File: src/rtl/scmi_mbox_arbiter.sv
// Round-robin owner arbiter for a shared SCMI mailbox channel.
// Grants one agent at a time. Tracks the doorbell -> completion handshake.
// Routes the completion pulse to the owner only. A watchdog recovers the
// channel if the platform never completes.
//
// state        | meaning
// -------------+------------------------------------------------------------
// S_IDLE       | channel free, arbitrating among requesters
// S_GRANTED    | owner holds channel, doorbell not yet rung (may still abort)
// S_WAIT_COMPL | doorbell rung, waiting for completion or watchdog expiry
// S_DONE       | transaction finished (err_o tells how), waiting for release
module scmi_mbox_arbiter #(
   parameter int unsigned NUM_AGENTS     = 4,
   parameter int unsigned TIMEOUT_CYCLES = 1024,
   parameter int unsigned IDX_W          = (NUM_AGENTS > 1) ? $clog2(NUM_AGENTS) : 1,
   parameter int unsigned CNT_W          = ($clog2(TIMEOUT_CYCLES + 1) > 1) ?
                                           $clog2(TIMEOUT_CYCLES + 1) : 1
) (
   input  logic                  clk_i,
   input  logic                  rst_ni,
   input  logic [NUM_AGENTS-1:0] req_i,
   input  logic [NUM_AGENTS-1:0] release_i,
   input  logic                  doorbell_irq_i,
   input  logic                  completion_irq_i,
   output logic [NUM_AGENTS-1:0] gnt_o,
   output logic                  owner_valid_o,
   output logic [IDX_W-1:0]      owner_o,
   output logic [NUM_AGENTS-1:0] completion_irq_o,
   output logic                  timeout_o,
   output logic                  err_o,
   output logic                  spurious_o
);

   typedef enum logic [1:0] {
      S_IDLE       = 2'd0,
      S_GRANTED    = 2'd1,
      S_WAIT_COMPL = 2'd2,
      S_DONE       = 2'd3
   } state_e;

   // A zero timeout disables the watchdog; the counter then just free-runs.
   localparam bit              WDOG_EN  = (TIMEOUT_CYCLES > 0);
   localparam logic [CNT_W-1:0] CNT_LAST = CNT_W'((TIMEOUT_CYCLES > 0) ? TIMEOUT_CYCLES - 1 : 0);
   localparam logic [IDX_W-1:0] LAST_IDX = IDX_W'(NUM_AGENTS - 1);

   state_e                  state_q, state_d;
   logic [NUM_AGENTS-1:0]   gnt_q, gnt_d;
   logic [IDX_W-1:0]        owner_q, owner_d;
   logic                    owner_valid_q, owner_valid_d;
   logic [IDX_W-1:0]        rr_ptr_q, rr_ptr_d;
   logic [CNT_W-1:0]        cnt_q, cnt_d;
   logic [NUM_AGENTS-1:0]   cpl_q, cpl_d;
   logic                    timeout_q, timeout_d;
   logic                    err_q, err_d;
   logic                    spurious_q, spurious_d;

   logic                    pick_valid;
   logic [IDX_W-1:0]        pick_idx;
   logic [IDX_W-1:0]        cand;
   logic                    rel_own;

   // Round-robin search: first requester at or after rr_ptr, wrapping.
   always_comb begin
      pick_valid = 1'b0;
      pick_idx   = '0;
      cand       = '0;
      for (int unsigned i = 0; i < NUM_AGENTS; i++) begin
         cand = IDX_W'((32'(rr_ptr_q) + i) % NUM_AGENTS);
         if (!pick_valid && req_i[cand]) begin
            pick_valid = 1'b1;
            pick_idx   = cand;
         end
      end
   end

   // Only the current owner's release bit matters; others are ignored.
   assign rel_own = release_i[owner_q];

   // Next-state and registered-output logic.
   always_comb begin
      state_d       = state_q;
      gnt_d         = gnt_q;
      owner_d       = owner_q;
      owner_valid_d = owner_valid_q;
      rr_ptr_d      = rr_ptr_q;
      cnt_d         = cnt_q;
      cpl_d         = '0;
      timeout_d     = 1'b0;
      err_d         = err_q;
      spurious_d    = 1'b0;

      unique case (state_q)
         S_IDLE: begin
            spurious_d = doorbell_irq_i | completion_irq_i;
            if (pick_valid) begin
               state_d           = S_GRANTED;
               gnt_d             = '0;
               gnt_d[pick_idx]   = 1'b1;
               owner_d           = pick_idx;
               owner_valid_d     = 1'b1;
               rr_ptr_d          = (pick_idx == LAST_IDX) ? '0 : pick_idx + IDX_W'(1);
            end
         end

         S_GRANTED: begin
            spurious_d = completion_irq_i;
            // Doorbell takes priority over a same-cycle abort.
            if (doorbell_irq_i) begin
               state_d = S_WAIT_COMPL;
               cnt_d   = '0;
            end else if (rel_own) begin
               state_d       = S_IDLE;
               gnt_d         = '0;
               owner_d       = '0;
               owner_valid_d = 1'b0;
            end
         end

         S_WAIT_COMPL: begin
            spurious_d = doorbell_irq_i;
            cnt_d      = cnt_q + CNT_W'(1);
            // Completion beats a same-cycle watchdog expiry.
            if (completion_irq_i) begin
               state_d = S_DONE;
               cpl_d   = gnt_q;
               err_d   = 1'b0;
            end else if (WDOG_EN && (cnt_q == CNT_LAST)) begin
               state_d   = S_DONE;
               timeout_d = 1'b1;
               err_d     = 1'b1;
            end
         end

         S_DONE: begin
            spurious_d = doorbell_irq_i | completion_irq_i;
            if (rel_own) begin
               state_d       = S_IDLE;
               gnt_d         = '0;
               owner_d       = '0;
               owner_valid_d = 1'b0;
               err_d         = 1'b0;
            end
         end

         default: state_d = S_IDLE;
      endcase
   end

   // State and output registers, cleared asynchronously.
   always_ff @(posedge clk_i or negedge rst_ni) begin
      if (!rst_ni) begin
         state_q       <= S_IDLE;
         gnt_q         <= '0;
         owner_q       <= '0;
         owner_valid_q <= 1'b0;
         rr_ptr_q      <= '0;
         cnt_q         <= '0;
         cpl_q         <= '0;
         timeout_q     <= 1'b0;
         err_q         <= 1'b0;
         spurious_q    <= 1'b0;
      end else begin
         state_q       <= state_d;
         gnt_q         <= gnt_d;
         owner_q       <= owner_d;
         owner_valid_q <= owner_valid_d;
         rr_ptr_q      <= rr_ptr_d;
         cnt_q         <= cnt_d;
         cpl_q         <= cpl_d;
         timeout_q     <= timeout_d;
         err_q         <= err_d;
         spurious_q    <= spurious_d;
      end
   end

   assign gnt_o            = gnt_q;
   assign owner_valid_o    = owner_valid_q;
   assign owner_o          = owner_q;
   assign completion_irq_o = cpl_q;
   assign timeout_o        = timeout_q;
   assign err_o            = err_q;
   assign spurious_o       = spurious_q;

endmodule

File: config.mk
export PLATFORM = asap7
export DESIGN_NAME = scmi_mbox_arbiter
export DESIGN_NICKNAME = d
export VERILOG_FILES = /design/src/rtl/scmi_mbox_arbiter.sv
export SDC_FILE = /design/constraint.sdc
export NUM_CORES = 1
export LEC_CHECK = 0
export BUFFER_PORTS_ARGS = -buffer_cell BUFx2_ASAP7_75t_R
export CAP_MARGIN = 20
export CORE_ASPECT_RATIO = 1.25
export CORE_UTILIZATION = 52
export CORNER = BC
export DETAILED_ROUTE_END_ITERATION = 16
export PLACE_DENSITY = 0.75
export SYNTH_ARGS = -nofsm -noshare
export SYNTH_HDL_FRONTEND = slang
export SYNTH_SLANG_ARGS = --single-unit
File: constraint.sdc
# times in ps, capacitances in fF
create_clock -name clk_i -period 250 [get_ports clk_i]
set_input_delay 25 -clock clk_i [delete_from_list [all_inputs] [get_ports clk_i]]
set_output_delay 25 -clock clk_i [all_outputs]
set_load 5 [all_outputs]
==> results of run 1 <==
[area by class of cell]
type / count / area, um2 / share of cell area
Inverter: 29 / 1.27 / 0.0453
Multi-Input combinational cell: 99 / 9.89 / 0.353
Timing Repair Buffer: 28 / 2.07 / 0.0739
Tap cell: 54 / 1.57 / 0.0562
Tie cell: 29 / 1.27 / 0.0453
Clock buffer: 8 / 0.948 / 0.0338
Sequential cell: 29 / 11.0 / 0.393
[worst max path at each step]
| stage | endpoint | slack [ps] | cells after the start |
|---|---|---|---|
| final | cnt_q[10]$_DFFE_PN0P_ | 24 | 5 |
| after global routing | cnt_q[10]$_DFFE_PN0P_ | 20 | 5 |
| after global placement | cnt_q[10]$_DFFE_PN0P_ | 33 | 5 |
| after CTS | cnt_q[10]$_DFFE_PN0P_ | 25 | 5 |
| after floorplan | cnt_q[10]$_DFFE_PN0P_ | 33 | 6 |
| after detailed placement | cnt_q[10]$_DFFE_PN0P_ | 31 | 5 |
[layer usage]
layer,track usage,wire (um),vias up
M1,-,-,641
M2,0.142,134,888
M3,0.153,211,80
M4,0.0287,33,19
M5,0.0275,14,0
M6,0,0,0
M7,0,0,-
[cells in the mapped netlist, types with 2 or more instances]
| cell | instances |
|---|---|
| DFFASRHQNx1 | 29 |
| INVx1 | 29 |
| AO21x1 | 14 |
| AND3x1 | 9 |
| AOI21x1 | 9 |
| OR3x1 | 9 |
| NAND2x1 | 8 |
| NOR2x1 | 7 |
| OA21x2 | 6 |
| OAI21x1 | 6 |
| AND2x2 | 5 |
| OA211x2 | 5 |
| AO32x1 | 4 |
| BUFx2 | 4 |
| OR2x2 | 4 |
| OR4x1 | 3 |
| AND4x1 | 2 |
| AO221x1 | 2 |
[registers in the layout, summed over array words and instances (netlist names)]
name              count
cnt_q                11
completion_irq_o      4
gnt_o                 4
owner_o               2
rr_ptr_q              2
state_q               2
err_o                 1
owner_valid_o         1
spurious_o            1
timeout_o             1
[power breakdown]
part	switching, W	internal, W
Clock	0.0000603	0.0000893
Combinational	0.000220	0.000154
Sequential	0.0000365	0.000195
Total	0.000316	0.000438
[per-stage QoR]
step / worst slack, ps / total power (W)
floorplan: 33.5 / 0.000554
global placement: 32.9 / 0.000602
detailed placement: 30.6 / 0.000608
CTS: 24.9 / 0.000757
global route: 19.6 / 0.000781
finish: 24.3 / 0.000755
[kinds of logic after synthesis]
group	count (synthesis)	share of synthesized area
buffers and inverters	34	0.0754
xor gates and xnor gates	1	0.00709
AOI/OAI and AO/OA	48	0.230
and+or+nand+nor	50	0.200
DFF	29	0.486
other	1	0.00193
[worst max-delay path, delay by kind of cell (launching register included)]
kind | cells | cell delay (ps)
flip-flops | 1 | 57
AND/OR/NAND/NOR | 5 | 153
==> flow_summary.toml, run 1 <==
[layout]
final_core_util = 0.659
n_fill_cell = 221
num_antenna_cells = 0
stdcell_count = 276
nNetsFinal = 233
layout_common_cells = "31 x BUFx2, 29 x INVx1, 29 x DFFASRHQNx1, 29 x TIEHIx1, 14 x AO21x1"
area_growth_pct = 23.8
final_common_cell = "BUFx2"
fin_area_um2 = 28.0
drive_gt1_frac = 0.270

[routing]
totalWireLength_um = 394
wl_per_cell_um = 1.43
first_iter_violations = 52
viasPerCell = 5.90
ant_nets = 0
remaining_drc_errors = 0
vias = 1628
drt_first_pass_iters = 3

[floorplan]
initial_core_util = 0.532
dieWidth_um = 7.90
die_y_um = 9.38
core_um2 = 42.5
row_count = 27
die_area_um2 = 74.1
ioPinCount = 26

[setup_path]
critPathMaxStageDelay_ps = 57
arrival_ps = 248
path_class = "reg2reg"
r2r-start = "cnt_q[1]$_DFFE_PN0P_"
critical_path.cell_chain = "OR5x1, OR4x2, OR4x1, NAND2x1, AND3x2"
critPathCaptureType = "register"
r2r-end = "cnt_q[10]$_DFFE_PN0P_"
worstSetupStartpointType = "register"
startpoint = "cnt_q[1]$_DFFE_PN0P_"
required_ps = 272
r2r_slack_ps = 24
reg2reg_depth = 5
worstPathMaxFanout = 6
cp_slowest_cell = "DFFASRHQNx1"

[timing]
hold_ws_ps = 5.16
fin_skew_ps = 3.62
drv_slew = 0
fin_tns_setup_ps = 0
setup_violations = 0
worst_slew_pin_slew_ps = 90.2
period_needed_ps = 226
post-route-period-util = 0.903
hold_violations = 0
slew_headroom = 0.718
rsz0062_at_grt = "no"
timing.fmax_mhz = 4430

[synth]
synthTopCellsByArea = "DFFASRHQNx1 49%, INVx1 5.6%, AO21x1 5.4%"
yosys.cell_types.count = 26
ys.flop_type = "DFFASRHQNx1"
yosysWarningCount = 1
avgSynthCellArea_um2 = 0.139
yosysSeqAreaShare = 0.486
synth_top_area_share = 0.486
syn-cell-area_um2 = 22.6
synth_top_cell_by_area = "DFFASRHQNx1"
synthArstFlopShare = 1.00
synth_seq_cells = 29
syn-instance-count = 163

[clock_tree]
clk_path_buf_depth = 2
numCtsBuffers = 5
htreeDepth = 2
clk_pin_slew_ps = 21
clock_latency_ps = 37
cts_resized = 0
hold_buffers = 0
clock_sinks = 29
cts-root-buf = "BUFx2"
cts_tree = "built"
post-cts-setup-buffer-count = 0

[place]
place_area_um2 = 27.0
hpwlAfterDp_um = 307
dp_cells = 267
gp_congestion = 0.537
numPortBuffers = 25

[worst_hold_path]
hold_start = "completion_irq_i"
holdPathStages = 2
holdCritPathClass = "in2reg"
hold_path_end = "completion_irq_o[0]$_DFF_PN0_"

[grt]
grt_pass1_wl_um = 665
overflow = 0
grt_use_total = 0.0720
grt_pass1_vias = 1544
grt_max_degree = 30

[power]
irDropWorstVdd_uv = 10000
p_per_area_nw_per_um2 = 26900
power_leakage_nw = 12.3

[status]
status = "finished clean"

[flow_run]
drv_cap = 0
Power figures use the tool's default switching activity.
==> run 2, diff against run 1 <==
--- a/config.mk
+++ b/config.mk
@@ -7,7 +7,7 @@
 export LEC_CHECK = 0
 export BUFFER_PORTS_ARGS = -buffer_cell BUFx2_ASAP7_75t_R
 export CAP_MARGIN = 20
-export CORE_ASPECT_RATIO = 1.25
+export CORE_ASPECT_RATIO = 0.5
 export CORE_UTILIZATION = 52
 export CORNER = BC
 export DETAILED_ROUTE_END_ITERATION = 16
==> run 2 against run 1 <==
  * Core utilization up 1.7 points
  * Critical path type unchanged
  * Critical endpoint unchanged
  * Sequential cell count stayed put
  * Worst setup slack gained 2.8 ps
  * Hold slack worse by 1.4 ps
  * Die area is 2.0% higher
  * Largest power group unchanged
  * Power is 4.6% lower
  * Cell area decreased by 3.2%
  * Sequential share of layout area grew 1.3 points
  * Combinational power about the same
  * Count of clock-buffer cells in the layout fell by 2
  * Largest cell class unchanged
  * Non-clock buffer count unchanged
  * Fmax grew 1.2%
==> flow_summary.toml, run 2 (synthesis results as in run 1) <==
[status]
status = "finished clean"

[place]
pre_cts_ws_ps = 31.0
numPortBuffers = 25
dp_cells = 245
hpwlAfterDp_um = 295
gp_congestion = 0.542

[floorplan]
die_area_um2 = 75.5
initial_core_util = 0.564
ioPinCount = 26
die_y_um = 6.67
dieWidth_um = 11.3
core_um2 = 40.1
row_count = 16

[timing]
timing.fmax_mhz = 4490
drv_slew = 0
period_needed_ps = 223
post-route-period-util = 0.892
worst_slew_pin_slew_ps = 96.3
rsz0062_at_grt = "no"
slew_headroom = 0.699
fin_skew_ps = 2.94
setup_violations = 0
fin_tns_setup_ps = 0
setup_ws_ps = 27.1
hold_violations = 0

[routing]
wl_per_cell_um = 1.54
vias = 1650
drt_first_pass_iters = 3
first_iter_violations = 35
ant_nets = 0
viasPerCell = 6.50
remaining_drc_errors = 0
totalWireLength_um = 390

[power]
p_int_w = 0.000398
combPwrFrac = 0.519
power_leakage_nw = 12.1
sw_frac_of_total = 0.447
p_switching_w = 0.000322
irDropWorstVdd_uv = 6900
pwr-share-seq = 0.321
clockPowerShare = 0.161
p_per_area_nw_per_um2 = 26500

[grt]
gr-usage-m4 = 0.0287
grt_use_m2 = 0.155
grt_pass1_wl_um = 668
m3_usage = 0.144
grt_max_degree = 30
grt_pass1_vias = 1571
grt_use_total = 0.0708
overflow = 0
busiest_layer = "M2"

[layout]
num_antenna_cells = 0
final_core_util = 0.676
nNetsFinal = 233
area_growth_pct = 19.8
stdcell_count = 254
drive_gt1_frac = 0.270
layout_common_cells = "31 x BUFx2, 29 x INVx1, 29 x DFFASRHQNx1, 29 x TIEHIx1, 14 x AO21x1"
final_common_cell = "BUFx2"
largest_reg_flops = 11
top_register = "cnt_q"

[flow_run]
drv_cap = 0

[setup_path]
required_ps = 274
worstSetupStartpointType = "register"
critPathCaptureType = "register"
arrival_ps = 247
worstPathMaxFanout = 6
path_class = "reg2reg"

[clock_tree]
numCtsBuffers = 5
hold_buffers = 0
htreeDepth = 2
clk_pin_slew_ps = 23
cts_resized = 0
clock_sinks = 29
clk_path_buf_depth = 2
cts_tree = "built"
clock_latency_ps = 37
cts-root-buf = "BUFx2"
post-cts-setup-buffer-count = 0

[worst_hold_path]
holdCritPathClass = "in2reg"
[run 2: cell count changes in the layout (fill, tap and decap cells not counted), sizes merged]
cell  delta
INV      +2
BUF      -2
[run 2: layer usage]
metal | share of wire | wire (um)
M2 | 0.38 | 147
M3 | 0.48 | 189
M4 | 0.097 | 38
M5 | 0.036 | 14
M6 | 0 | 0
M7 | 0 | 0
[run 2: through the flow]
step                total power (W)  hold slack (ps)  cell area, um2
finish                     0.000720             3.71            27.1
global route               0.000746             2.74            27.1
CTS                        0.000720            0.126            27.0
global placement           0.000604             42.3            26.3
floorplan                  0.000554             8.10            23.9
detailed placement         0.000607             43.2            26.3
[run 2: worst max-delay path, cell delays in order (launching register included)]
cell and delay [ps]:
DFFASRHQNx1 56, OR5x1 47, OR4x2 43, OR4x1 33
NAND2x1 9, AND3x2 21
[run 2: power groups by stage]
stage	sequential, W	combinational (W)	clock (W)
after floorplan	0.000224	0.000330	0
after global placement	0.000235	0.000369	0
after detailed placement	0.000235	0.000372	0
after CTS	0.000231	0.000373	0.000117
after global routing	0.000234	0.000389	0.000122
final	0.000231	0.000373	0.000116
[run 2: area by class of cell]
type / count / area [um2]
clock buffer: 6 / 0.539
tap: 32 / 0.933
clock inverter: 2 / 0.160
multi-input combinational: 99 / 9.89
tie: 29 / 1.27
inverter: 29 / 1.27
sequential: 29 / 11.0
fill: 225 / 13.0
timing repair buffer: 28 / 2.07
[run 2: path summary, 6_finish.rpt]
check                                     startpoint                            end  slack, ps  depth (start not counted)
worst max-delay path            cnt_q[1]$_DFFE_PN0P_          cnt_q[10]$_DFFE_PN0P_         27                          5
worst min-delay path                completion_irq_i  completion_irq_o[3]$_DFF_PN0_          4                          2
worst max register to register  cnt_q[1]$_DFFE_PN0P_          cnt_q[10]$_DFFE_PN0P_         27                          5
worst min register to register  cnt_q[2]$_DFFE_PN0P_           cnt_q[2]$_DFFE_PN0P_         45                          1
max in group asynchronous                     rst_ni           cnt_q[0]$_DFFE_PN0P_        216                          2
min in group asynchronous                     rst_ni         owner_o[1]$_DFFE_PN0P_          8                          2
